===== src/rtl/redmule_stream_addrgen.sv =====
// Streamer address generator: latches a 3-level addressing job on req_start
// and issues one word address per valid/ready beat, then pulses done.
module redmule_stream_addrgen #(
  parameter int unsigned AW = 32,
  parameter int unsigned LW = 16
) (
  input  logic          clk_i,
  input  logic          rst_i,
  input  logic          clear_i,
  input  logic          req_start_i,
  input  logic [AW-1:0] base_addr_i,
  input  logic [LW-1:0] tot_len_i,
  input  logic [LW-1:0] d0_len_i,
  input  logic [AW-1:0] d0_stride_i,
  input  logic [LW-1:0] d1_len_i,
  input  logic [AW-1:0] d1_stride_i,
  input  logic [AW-1:0] d2_stride_i,
  input  logic [1:0]    dim_enable_1h_i,
  output logic          ready_start_o,
  output logic [AW-1:0] addr_o,
  output logic          addr_valid_o,
  input  logic          addr_ready_i,
  output logic          last_o,
  output logic          done_o
);

  typedef enum logic [1:0] {
    IDLE,
    RUN,
    DONE
  } state_e;

  state_e state_q, state_d;

  logic [AW-1:0] base_q;
  logic [LW-1:0] tot_len_q;
  logic [LW-1:0] d0_len_q;
  logic [AW-1:0] d0_stride_q;
  logic [LW-1:0] d1_len_q;
  logic [AW-1:0] d1_stride_q;
  logic [AW-1:0] d2_stride_q;
  logic [1:0]    dim_en_q;

  logic [LW-1:0] beat_cnt_q;
  logic [LW-1:0] d0_cnt_q;
  logic [LW-1:0] d1_cnt_q;
  logic [AW-1:0] d0_off_q;
  logic [AW-1:0] d1_off_q;
  logic [AW-1:0] d2_off_q;

  logic start;
  logic beat;
  logic is_last;
  logic d0_wrap;
  logic d1_wrap;

  assign start   = (state_q == IDLE) && req_start_i;
  assign beat    = (state_q == RUN) && addr_ready_i;
  assign is_last = (state_q == RUN) &&
                   (beat_cnt_q == tot_len_q - LW'(1));
  assign d0_wrap = dim_en_q[0] &&
                   (d0_cnt_q == d0_len_q - LW'(1));
  assign d1_wrap = dim_en_q[1] &&
                   (d1_cnt_q == d1_len_q - LW'(1));

  assign addr_o = base_q + d0_off_q + d1_off_q + d2_off_q;
  assign last_o = is_last;

  always_ff @(posedge clk_i or posedge rst_i) begin
    if (rst_i) begin
      state_q <= IDLE;
    end else begin
      state_q <= state_d;
    end
  end

  always_comb begin
    state_d       = state_q;
    ready_start_o = 1'b0;
    addr_valid_o  = 1'b0;
    done_o        = 1'b0;
    unique case (state_q)
      IDLE: begin
        ready_start_o = 1'b1;
        if (req_start_i) begin
          state_d = (tot_len_i == '0) ? DONE : RUN;
        end
      end
      RUN: begin
        addr_valid_o = 1'b1;
        if (addr_ready_i && is_last) begin
          state_d = DONE;
        end
      end
      DONE: begin
        done_o  = 1'b1;
        state_d = IDLE;
      end
      default: state_d = IDLE;
    endcase
    if (clear_i) begin
      state_d = IDLE;
    end
  end

  // Zero-length dimensions behave as length 1 so wrap compares stay sane.
  always_ff @(posedge clk_i or posedge rst_i) begin
    if (rst_i) begin
      base_q      <= '0;
      tot_len_q   <= '0;
      d0_len_q    <= '0;
      d0_stride_q <= '0;
      d1_len_q    <= '0;
      d1_stride_q <= '0;
      d2_stride_q <= '0;
      dim_en_q    <= '0;
    end else if (!clear_i && start) begin
      base_q      <= base_addr_i;
      tot_len_q   <= tot_len_i;
      d0_len_q    <= (d0_len_i == '0) ? LW'(1) : d0_len_i;
      d0_stride_q <= d0_stride_i;
      d1_len_q    <= (d1_len_i == '0) ? LW'(1) : d1_len_i;
      d1_stride_q <= d1_stride_i;
      d2_stride_q <= d2_stride_i;
      dim_en_q    <= dim_enable_1h_i;
    end
  end

  always_ff @(posedge clk_i or posedge rst_i) begin
    if (rst_i) begin
      beat_cnt_q <= '0;
      d0_cnt_q   <= '0;
      d1_cnt_q   <= '0;
      d0_off_q   <= '0;
      d1_off_q   <= '0;
      d2_off_q   <= '0;
    end else if (clear_i || start) begin
      beat_cnt_q <= '0;
      d0_cnt_q   <= '0;
      d1_cnt_q   <= '0;
      d0_off_q   <= '0;
      d1_off_q   <= '0;
      d2_off_q   <= '0;
    end else if (beat) begin
      beat_cnt_q <= beat_cnt_q + LW'(1);
      if (d0_wrap) begin
        d0_cnt_q <= '0;
        d0_off_q <= '0;
        if (d1_wrap) begin
          d1_cnt_q <= '0;
          d1_off_q <= '0;
          d2_off_q <= d2_off_q + d2_stride_q;
        end else begin
          d1_cnt_q <= d1_cnt_q + LW'(1);
          d1_off_q <= d1_off_q + d1_stride_q;
        end
      end else begin
        d0_cnt_q <= d0_cnt_q + LW'(1);
        d0_off_q <= d0_off_q + d0_stride_q;
      end
    end
  end

endmodule


===== config.mk =====
export PLATFORM = asap7
export DESIGN_NAME = redmule_stream_addrgen
export DESIGN_NICKNAME = d
export VERILOG_FILES = /design/src/rtl/redmule_stream_addrgen.sv
export SDC_FILE = /design/constraint.sdc
export NUM_CORES = 1
export LEC_CHECK = 0
export ABC_AREA = 1
export BUFFER_PORTS_ARGS = -buffer_cell BUFx2_ASAP7_75t_R
export CORE_ASPECT_RATIO = 1.5
export CORE_MARGIN = 1
export CORE_UTILIZATION = 56
export CORNER = TC
export DETAILED_ROUTE_END_ITERATION = 10
export PLACE_DENSITY = 0.9
export RECOVER_POWER = 25
export SYNTH_ARGS = -nofsm -noshare
export SYNTH_HDL_FRONTEND = slang
export SYNTH_SLANG_ARGS = --single-unit

===== constraint.sdc =====
# times in ps, capacitances in fF
create_clock -name clk_i -period 875 [get_ports clk_i]
set_input_delay 43.75 -clock clk_i [delete_from_list [all_inputs] [get_ports clk_i]]
set_output_delay 43.75 -clock clk_i [all_outputs]
set_load 2 [all_outputs]

# Word level (Yosys, flattened, before mapping)
# Index checks and enable logic that the tools add are counted.
# Widths: inputs -> output; s select.
# totals
ff_bits	324
input_bits	183
output_inout_bits	36
# op_classes
addsub	12
n_eq_ne	7
n_mux	30
reduce_logical	19
# op_table
cell	n
$mux 32	11
$add 32x32->32	6
$mux 16	11
$add 16x1->16 const B	3
$eq 16x16->1	3
$logic_not 16->1	3
$sub 16x1->16 const B	3
$mux 2	4
$logic_and 1x1->1	7
$reduce_bool 2->1	3
$pmux 2 s2	1
$reduce_and 2->1	2
$mux 1	3
$ne 3x2->1 const B	1
$ne 3x3->1 const B	1
$reduce_and 3->1	1
$eq 2x1->1 const B	1
$eq 2x2->1 const B	1
$logic_not 2->1	1
$logic_not 1->1	1
$logic_or 1x1->1	1

# Longest topological paths before layout
# Gate-level depths: netlist of the first run.
# depth
depth_word	7
ltp_mapped	18
ltp_nobuf	15

# Worst setup path after synthesis of the first run
# No wires, ideal clock.
# synth_timing
kind	register -> output
from	register d0_off_q[1]
to	output addr_o[27]
t_arrival_ps	512.8
required_time_ps	831.2
path_slack_ps	318.5
path_stages_with_launch	16
path_buffers	0
cell_sequence	DFFASRHQNx1 > INVx1 > FAx1 > FAx1 > NAND2x1 > FAx1 > INVx1 > NAND2x1 > AO21x1 > NAND2x1 > AO22x1 > OA21x2 > INVx1 > AO21x1 > AO21x1 > XOR2x2
# synth_via
elab_chain_len	3
# synth_rtl
element	line	rtl
from (decl)	47	logic [AW-1:0] d0_off_q;
from (signal assigned)	159	d0_off_q <= d0_off_q + d0_stride_q;
$add 32x32->32 (3 in series)	66	assign addr_o = base_q + d0_off_q + d1_off_q + d2_off_q;
to (decl)	20	output logic [AW-1:0] addr_o,
# No other way between the ends.

==> results by group, run 1 <==
Yosys
  – Warning count from the yosys run: 1
  – Distinct cells, synth: 42
  – Largest area contributor in the netlist: DFFASRHQNx1
  – Top post-synthesis cells by area: DFFASRHQNx1 (33%), XOR2x2 (11%), NAND2x1 (7.4%)
  – XOR/XNOR Fraction of Synth Area: roughly 14%
  – Seq/Total Area, Yosys: between 30% and 40%
  – Async set-or-reset flop fraction in the synthesized netlist: between 90% and 100%
  – Post-Syn Area: between 300 and 400 µm²
  – Gate Count Post-Synth: about 2,800
  – Largest family of logic cells by synthesized area: simple AND/OR/NAND/NOR gates
  – Post-synthesis compound-gate area fraction: 20.7%
  – Top cell type's share of synthesized area: about 33%
  – Post-synthesis area per instance: between 0.1 and 0.15 µm²
  – Post-synthesis adder-cell area fraction: under 10%
  – Top_reg_cell synth: DFFASRHQNx1
  – Simple-gate area share of the yosys netlist: 22.4%
  – Seq cells post-synth: approximately 320

Critical path
  – Most frequent CP cell: BUFx2
  – Worst r2r src: d0_len_q[0]
  – WP buf/inv: 6
  – Critical path class: input port to async pin
  – Reg2reg end: d1_off_q[21]
  – WP data required: around 1000 ps
  – Maximum fanout along the worst path: around 110
  – CP Launch Type: input port
  – R2r setup slk: 250 ps
  – Crit-path slowest cell: INVx1
  – CP arrival: 846 ps
  – Depth of the most critical reg-to-reg path: 15
  – Critical path, cell by cell: BUFx2 > BUFx2 > BUFx2 > BUFx2 > INVx1 > BUFx2
  – Crit path capture type: async pin
  – Top delay family on crit path: buffers and inverters
  – Peak per-stage delay on the critical path: between 300 and 400 ps

Hold path
  – Hold Crit Endpoint: state_q[1]
  – Hold Crit Depth: 5
  – Hold path start: addr_ready_i
  – Class of the tightest hold or removal check: input port to flop

GRT
  – All-Layer GR Usage: ~13%
  – First-pass GRT wire length: approximately 13,000 µm
  – Vias in the first global route: ~26,000
  – Grt total ovfl: 0
  – Largest net degree at the start of global routing: around 130

Placed design
  – DPL Wire Length: a little over 6000 µm
  – GP Congestion: roughly 0.60
  – PortBufs: 218

Routing
  – ANT nets after route: 0
  – WL/cell: 2.09 µm
  – Routed wl M3: about 4600 µm
  – Top Metal Used: M6
  – Routed via count: 26,900
  – Drt pass-1 iters: 4
  – WL M2: 2490 µm
  – Vias per cell: roughly 6.9
  – DRC: 0
  – Final wirelength: about 8100 µm
  – M4 wire len: 857 µm
  – Initial drt markers: between 500 and 600

Pwr
  – Leak: ~320 nW
  – PwrDens: about 7500 nW/µm²
  – Maximum vdd drop: around 0.006 V

Timing
  – Rel. slew slack: -189%
  – Setup-failing EPs final: 0
  – RSZ-0062 raised after global routing: false
  – Final Hold Viols: 0
  – Max Fclk: roughly 1.4 GHz
  – Worst Skew: between 10 and 15 ps
  – Aggregate negative setup slack: 0 ps
  – Fin crit period: approximately 730 ps
  – Hold_ws: about 4.1 ps
  – Fin. max-slew vios: 210
  – Worst Tran Pin Value: 925 ps
  – Tcrit/Tclk final: approximately 83%

Floorplan
  – Row cnt: roughly 120
  – Core area: about 660 µm²
  – DIE AREA: ~770 µm²
  – Initial Util: a little under three fifths
  – Die height: roughly 34 µm
  – Die X: ~23 µm
  – Top Ports: between 200 and 250

Clock tree
  – Setup bufs post-CTS: 0
  – Clk sink count: 324
  – CTS buffer count: 19
  – Root Buffer: BUFx8
  – Clk Latency, worst-skew pair: approximately 90 ps
  – Number of H-tree levels: 1
  – Longest Clk Path Bufs: 3
  – CTS tree: done
  – Post-CTS sizing: 0
  – CTS clk-pin slew, worst paths: around 20 ps

Final layout
  – Share of cells above drive strength 1: between 30% and 40%
  – Commonest non-fill, non-tap cell in the layout: BUFx2
  – N_diodes: 0
  – Final nets: ~4,000
  – Commonest non-fill, non-tap cells in the layout: BUFx2 (553), INVx1 (394), DFFASRHQNx1 (324), TIEHIx1 (324), NAND2x1 (313)
  – Area growth syn-to-layout: 17.2%

Flow run
  – Max-Cap Viols: 2

Run status
  – Run status: complete, but fails checks
  – Violated checks: capacitance limit, slew limit
## worst reg2reg max path, stage by stage (launching register included)
cell and delay (ps):
DFFASRHQNx1 88, NAND2x2 32, NOR2x2 20, NAND2x2 35, NOR2x2 22, NAND2x1 16, NOR2x1 18, NAND2x1 25
AO21x1 24, AO21x2 25, INVx2 9, NAND3x1 76, OAI21x1 81, NAND2x2 28, BUFx3 67, OAI21x1 52
## per-stage QoR
stage               area, µm²  instances  total power, mW  setup WS, ps  utilization (%)
detailed placement        402       3528             2.90           256             61.3
CTS                       434       3888             3.25           155             66.1
floorplan                 385       3147             2.62           318                -
global route              434       3894             3.37           119             66.2
global placement          402       3528             2.87           267             61.3
finish                    434       3894             3.25           147             66.2
## per-layer routing
metal | vias to the layer above | GRT usage [%]
M3 | 1572 | 30.2
M4 | 158 | 1.86
M5 | 2 | 2.08
M2 | 15000 | 26.9
M1 | 10200 | -
M6 | 0 | 0
M7 | - | 0
## synthesized netlist by cell type (all sizes together), types with 18 or more instances
master and instances:
DFFASRHQN 324, NAND3 24, NOR2 210, AO32 18, AND3 110, AO21 278
AOI21 74, XNOR2 50, INV 397, OR3 20, OA21 144, FA 65
AND2 186, OAI21 177, XOR2 264, NAND2 316, BUF 81
## logic make-up (layout without fill, tap and decap cells)
kind of cell,after synthesis,after routing
other,1,324
DFF,324,324
AOI/OAI and AO/OA,732,732
and+or+nand+nor,909,909
buffers and inverters,478,993
xor gates and xnor gates,314,314
adders and majority gates,66,66
## power breakdown
group          internal [mW]  switching, mW  total [mW]
Sequential             0.581          0.166       0.747
Clock                  0.151          0.173       0.324
Combinational           1.09           1.09        2.18
Total                   1.82           1.43        3.25
## worst max-delay path by stage
stage	cells past startpoint	to	start
after floorplan	15	addr_o[27]	d0_off_q[1]
after global placement	16	addr_o[27]	d1_off_q[1]
after detailed placement	16	addr_o[27]	d1_off_q[1]
after CTS	16	addr_o[27]	d1_off_q[1]
after global routing	6	d2_off_q[29]	rst_i
final	6	d2_off_q[29]	rst_i
## layout make-up
| class | count | area (µm²) |
|---|---|---|
| timing repair buffer | 563 | 41.7 |
| tap | 232 | 6.77 |
| inverter | 397 | 17.4 |
| clock inverter | 13 | 2.04 |
| multi-input combinational | 2021 | 224 |
| fill | 3186 | 222 |
| sequential | 324 | 123 |
| clock buffer | 20 | 5.83 |
| tie | 324 | 14.2 |
## flip-flops by register name (all words and copies together), names as in the netlist
signal       flops
d1_off_q        32
d1_stride_q     32
d2_stride_q     32
d2_off_q        32
d0_off_q        32
state_q          2
d0_stride_q     32
tot_len_q       16
d1_cnt_q        16
beat_cnt_q      16
d0_cnt_q        16
d1_len_q        16
base_q          32
d0_len_q        16
dim_en_q         2
## what timing repair did
action / CTS / global route
endpoints found under the hold margin: 282 / 6
hold buffers: 327 / 6
setup endpoints to repair: 0 / 0
Power figures use the tool's default switching activity.
==> inputs of run 2 (changes only) <==
==> constraint.sdc (replaced) <==
# times in ps, capacitances in fF
create_clock -name clk_i -period 664 [get_ports clk_i]
set_input_delay 33.2 -clock clk_i [delete_from_list [all_inputs] [get_ports clk_i]]
set_output_delay 33.2 -clock clk_i [all_outputs]
set_load 2 [all_outputs]
==> results by group, run 2 (same netlist as run 1, synthesis figures left out) <==
Run status
  – Run status: complete, but fails checks
  – Violated checks: capacitance limit, slew limit

GRT
  – Largest net degree at the start of global routing: 134
  – Grt total ovfl: 0
  – M2 Use GR: about 27%
  – First-pass GRT wire length: ~13,000 µm
  – Most Crowded Layer GR: M3
  – All-Layer GR Usage: about an eighth
  – GRT M3 Usage: around 31%
  – Vias in the first global route: roughly 27,000
  – M4 global-route usage: around 2.5%

Timing
  – Fin crit period: roughly 640 ps
  – RSZ-0062 raised after global routing: true
  – Worst Tran Pin Value: 599 ps
  – Setup-failing EPs final: 0
  – Fin. max-slew vios: slightly above 200
  – Hold_ws: about 6.2 ps
  – Rel. slew slack: -87.2%
  – Worst Skew: 11.3 ps
  – Final Hold Viols: 0
  – Max Fclk: about 1.6 GHz
  – Tcrit/Tclk final: 96.7%
  – Final worst slack: 21.7 ps

Flow run
  – Max-Cap Viols: 1

Routing
  – Vias per cell: a little under 7
  – Final wirelength: between 8000 and 9000 µm
  – ANT nets after route: 0
  – DRC: 0
  – Initial drt markers: around 520
  – Drt pass-1 iters: 4
  – WL/cell: between 2 and 2.5 µm
  – Routed via count: 28,200

Floorplan
  – Initial Util: a little under three fifths
  – Die X: about 23 µm
  – Die height: 33.5 µm
  – Row cnt: around 120
  – Core area: 656 µm²
  – DIE AREA: slightly below 800 µm²
  – Top Ports: roughly 220

Clock tree
  – Root Buffer: BUFx8
  – Number of H-tree levels: 1
  – Clk Latency, worst-skew pair: 93 ps
  – Longest Clk Path Bufs: 3
  – Clk sink count: 324
  – CTS tree: done
  – CTS buffer count: 19
  – CTS clk-pin slew, worst paths: ~19 ps

Pwr
  – Leak: approximately 330 nW
  – PwrDens: about 10000 nW/µm²
  – Total power: 4.46 mW
  – Maximum vdd drop: roughly 0.0089 V

Hold path
  – Hold Crit Depth: 5
  – Class of the tightest hold or removal check: input port to flop

Final layout
  – Share of cells above drive strength 1: about 38%
  – N_diodes: 0
  – Commonest non-fill, non-tap cell in the layout: BUFx2
  – Commonest non-fill, non-tap cells in the layout: BUFx2 (702), INVx1 (388), DFFASRHQNx1 (324), TIEHIx1 (324), NAND2x1 (312)
  – Final nets: 4,073
  – Area growth syn-to-layout: 20.7%
  – Final Instance Area: approximately 450 µm²

Critical path
  – CP arrival: just over 600 ps
  – Critical path class: flop to output port
  – CP Launch Type: flop
  – Depth of the most critical reg-to-reg path: 15
  – WP data required: around 630 ps
  – Maximum fanout along the worst path: 4
  – Crit path capture type: output port

Placed design
  – PortBufs: 218
  – Post-placement cell area: 403 µm²
  – DPL Wire Length: roughly 6200 µm
  – Pre-CTS WS: around 55 ps
  – GP Congestion: ~0.6
## run 2: cell types whose count changed in the layout (fill, tap and decap cells not counted), moves of 5 or more
| cell | before | now |
|---|---|---|
| INVx2 | 3 | 8 |
| INVx1 | 394 | 388 |
| BUFx2 | 553 | 702 |
| BUFx3 | 5 | 33 |
## run 2: worst paths after layout
kind | startpoint | to | slack [ps]
max in group asynchronous | rst_i | beat_cnt_q[7] | 325
hold reg to reg | d0_off_q[1] | d0_off_q[1] | 61
setup reg to reg | d0_len_q[0] | d0_off_q[27] | 110
hold / removal | base_addr_i[25] | base_q[25] | 6
setup / recovery | d1_off_q[3] | addr_o[30] | 22
min in group asynchronous | rst_i | d1_stride_q[28] | 11
## run 2: where the power goes
group | internal [mW] | leakage (nW) | switching (mW)
Combinational | 1.55 | 270 | 1.49
Clock | 0.210 | 11.1 | 0.218
Sequential | 0.766 | 53.7 | 0.220
Total | 2.53 | 335 | 1.93
## run 2: routing by layer
metal / vias to the layer above / wire length [µm] / part of all wire [%]
M4: 181 / 915 / 11
M7: - / 0 / 0
M6: 0 / 3 / 0.036
M5: 2 / 241 / 2.9
M2: 15600 / 2530 / 30
M3: 1770 / 4750 / 56
M1: 10600 / - / -
## run 2: area by class of cell
cell class / instances / area, µm²
Multi-Input combinational cell: 2021 / 224
Fill cell: 3115 / 209
Sequential cell: 324 / 123
Timing Repair Buffer: 738 / 54.8
Inverter: 397 / 17.6
Tie cell: 324 / 14.2
Tap cell: 232 / 6.77
Clock buffer: 24 / 6.39
Clock inverter: 10 / 1.15
## run 2: stage by stage
step                      TNS [ps]  instances  util [%]
after global routing         -4.08       4070      68.2
after CTS                        0       4052      67.9
after global placement           0       3534      61.4
final                            0       4070      68.2
after floorplan                  0       3147         -
after detailed placement         0       3534      61.4
## run 2: timing repair
item	CTS	global route
hold endpoints to repair	304	0
setup buffers	3	18
endpoints found under the setup margin	13	9
hold buffers	481	0
pin swaps	3	14
resized for setup	2	8
## run 2: critical path: stages, from the launching register on
cell and delay [ps]:
DFFASRHQNx1 73, INVx1 32, FAx1 46, INVx1 20
FAx1 57, OR2x2 37, OAI21x1 12, OA21x2 27
AO21x1 28, AO21x1 33, AO21x1 34, AO21x1 33
AO21x1 28, XOR2x2 33, BUFx2 20
==> inputs of run 3 (changes only) <==
--- a/config.mk
+++ b/config.mk
@@ -13,7 +13,6 @@
 export CORNER = TC
 export DETAILED_ROUTE_END_ITERATION = 10
 export PLACE_DENSITY = 0.9
-export RECOVER_POWER = 25
 export SYNTH_ARGS = -nofsm -noshare
 export SYNTH_HDL_FRONTEND = slang
 export SYNTH_SLANG_ARGS = --single-unit
==> results by group, run 3 (same netlist as run 1, synthesis figures left out) <==
Routing
  – Drt pass-1 iters: 4
  – Routed via count: roughly 28,000
  – ANT nets after route: 0
  – Vias per cell: between 6 and 7
  – Final wirelength: about 8400 µm
  – WL/cell: 2.07 µm
  – Initial drt markers: about 560
  – DRC: 0

Pwr
  – Internal power: about 2.5 mW
  – Net Sw Frac: a little over two fifths
  – Part of the power in registers: approximately 22%
  – Switch Pwr: ~1.9 mW
  – Total power: roughly 4.5 mW
  – Leak: 335 nW
  – PwrDens: 9950 nW/µm²
  – Clk pwr share: 9.6%
  – Comb pwr share: between 60 and 70%
  – Maximum vdd drop: 0.00888 V

Final layout
  – Area growth syn-to-layout: 20.8%
  – Final nets: roughly 4,100
  – Commonest non-fill, non-tap cells in the layout: BUFx2 (700), INVx1 (388), DFFASRHQNx1 (324), TIEHIx1 (324), NAND2x1 (312)
  – N_diodes: 0
  – Share of cells above drive strength 1: 37.7%
  – Final Instance Area: roughly 450 µm²
  – Commonest non-fill, non-tap cell in the layout: BUFx2
  – Filler Cell Count: slightly above 3,000

GRT
  – Vias in the first global route: roughly 27,000
  – All-Layer GR Usage: about an eighth
  – First-pass GRT wire length: roughly 13,000 µm
  – Largest net degree at the start of global routing: ~130
  – Grt total ovfl: 0

Timing
  – Fin crit period: between 600 and 700 ps
  – Worst Skew: 12.0 ps
  – Worst Tran Pin Value: 321 ps
  – Rel. slew slack: -0.299%
  – Fin. max-slew vios: 8
  – Tcrit/Tclk final: a little over nine tenths
  – RSZ-0062 raised after global routing: true
  – Setup-failing EPs final: 0
  – Max Fclk: 1.56 GHz
  – Final Hold Viols: 0

Critical path
  – Worst r2r src: d0_len_q[0]
  – WP data required: ~630 ps
  – Critical path class: flop to output port
  – R2r setup slk: between 100 and 150 ps
  – Crit path capture type: output port
  – CP Launch Type: flop
  – Worst Setup EP: addr_o[30]
  – CP arrival: about 600 ps
  – Reg2reg end: d0_off_q[30]
  – Depth of the most critical reg-to-reg path: 15
  – Maximum fanout along the worst path: 4
  – Worst setup startpoint: d1_off_q[3]

Run status
  – Violated checks: slew limit
  – Run status: complete, but fails checks

Floorplan
  – Initial Util: 56.5%
  – Core area: approximately 660 µm²
  – Row cnt: between 100 and 150
  – DIE AREA: just under 800 µm²
  – Top Ports: around 220
  – Die height: around 34 µm
  – Die X: 23.0 µm

Placed design
  – DPL Wire Length: 6220 µm
  – GP Congestion: between 0.6 and 0.7
  – Post-placement cell area: 403 µm²
  – PortBufs: 218

Clock tree
  – Clk Latency, worst-skew pair: 95 ps
  – CTS tree: done
  – CTS clk-pin slew, worst paths: between 15 and 20 ps
  – Clk sink count: between 300 and 400
  – Number of H-tree levels: 1
  – Longest Clk Path Bufs: 3
  – CTS buffer count: 19
  – Root Buffer: BUFx8

Flow run
  – Max-Cap Viols: 0

Hold path
  – Class of the tightest hold or removal check: input port to flop
## run 3: cell types whose count changed in the layout (fill, tap and decap cells not counted)
cell / before / now
BUFx2: 702 / 700
BUFx10: 4 / 5
BUFx6f: 3 / 4
## run 3: area by class of cell
class | instances | area (µm²) | area share [%]
inverter | 397 | 17.6 | 3.93
tap | 232 | 6.77 | 1.51
clock buffer | 24 | 6.39 | 1.43
clock inverter | 10 | 1.15 | 0.257
tie | 324 | 14.2 | 3.17
timing repair buffer | 738 | 55.0 | 12.3
sequential | 324 | 123 | 27.4
multi-input combinational | 2021 | 224 | 50.0
## run 3: critical path: stages (launching register included)
cell and delay (ps):
DFFASRHQNx1 73, INVx1 32, FAx1 46, INVx1 20, FAx1 57, OR2x2 37, OAI21x1 12, OA21x2 27
AO21x1 28, AO21x1 33, AO21x1 34, AO21x1 33, AO21x1 28, XOR2x2 33, BUFx2 20
## run 3: worst min path at each step
stage / startpoint / end / slack, ps / cells past startpoint
after global routing: dim_enable_1h_i[1] / dim_en_q[1] / 3 / 5
after CTS: dim_enable_1h_i[1] / dim_en_q[1] / 1 / 5
after detailed placement: d0_off_q[1] / d0_off_q[1] / 58 / 1
final: dim_enable_1h_i[1] / dim_en_q[1] / 6 / 5
after global placement: d0_off_q[1] / d0_off_q[1] / 57 / 1
after floorplan: d0_len_i[0] / d0_len_q[0] / 41 / 2
## run 3: layer usage
layer	up-vias	global-route usage [%]	wire length, µm
M7	-	0	0
M6	0	0	0
M5	0	2.59	245
M4	190	2.52	924
M3	1792	31.3	4750
M2	15600	26.9	2520
M1	10600	-	-
## run 3: per-stage QoR
step | TNS (ps) | setup slack (ps) | std cells | hold WS [ps] | utilization, %
4_1_cts | 0 | 5.34 | 4052 | 1.31 | 67.9
3_3_place_gp | 0 | 68.1 | 3534 | 57.2 | 61.4
5_1_grt | -4.08 | -3.94 | 4070 | 3.02 | 68.2
6_report | 0 | 21.0 | 4070 | 6.09 | 68.2
3_5_place_dp | 0 | 55.3 | 3534 | 58.0 | 61.4
2_1_floorplan | 0 | 118 | 3147 | 40.8 | -
## run 3: timing repair
action | in CTS | in global routing
setup buffers | 3 | 18
endpoints found under the hold margin | 304 | 0
hold buffers | 481 | 0
resized for setup | 2 | 8
gates cloned | 0 | 0
pin swaps | 3 | 14
setup endpoints to repair | 13 | 9
## run 3: power groups by stage
stage          clock (mW)  combinational [mW]  sequential, mW
4_1_cts             0.429                2.98           0.983
6_report            0.428                3.04           0.985
5_1_grt             0.444                3.16           0.997
3_3_place_gp            0                2.79           0.990
3_5_place_dp            0                2.83           0.993
2_1_floorplan           0                2.49           0.958
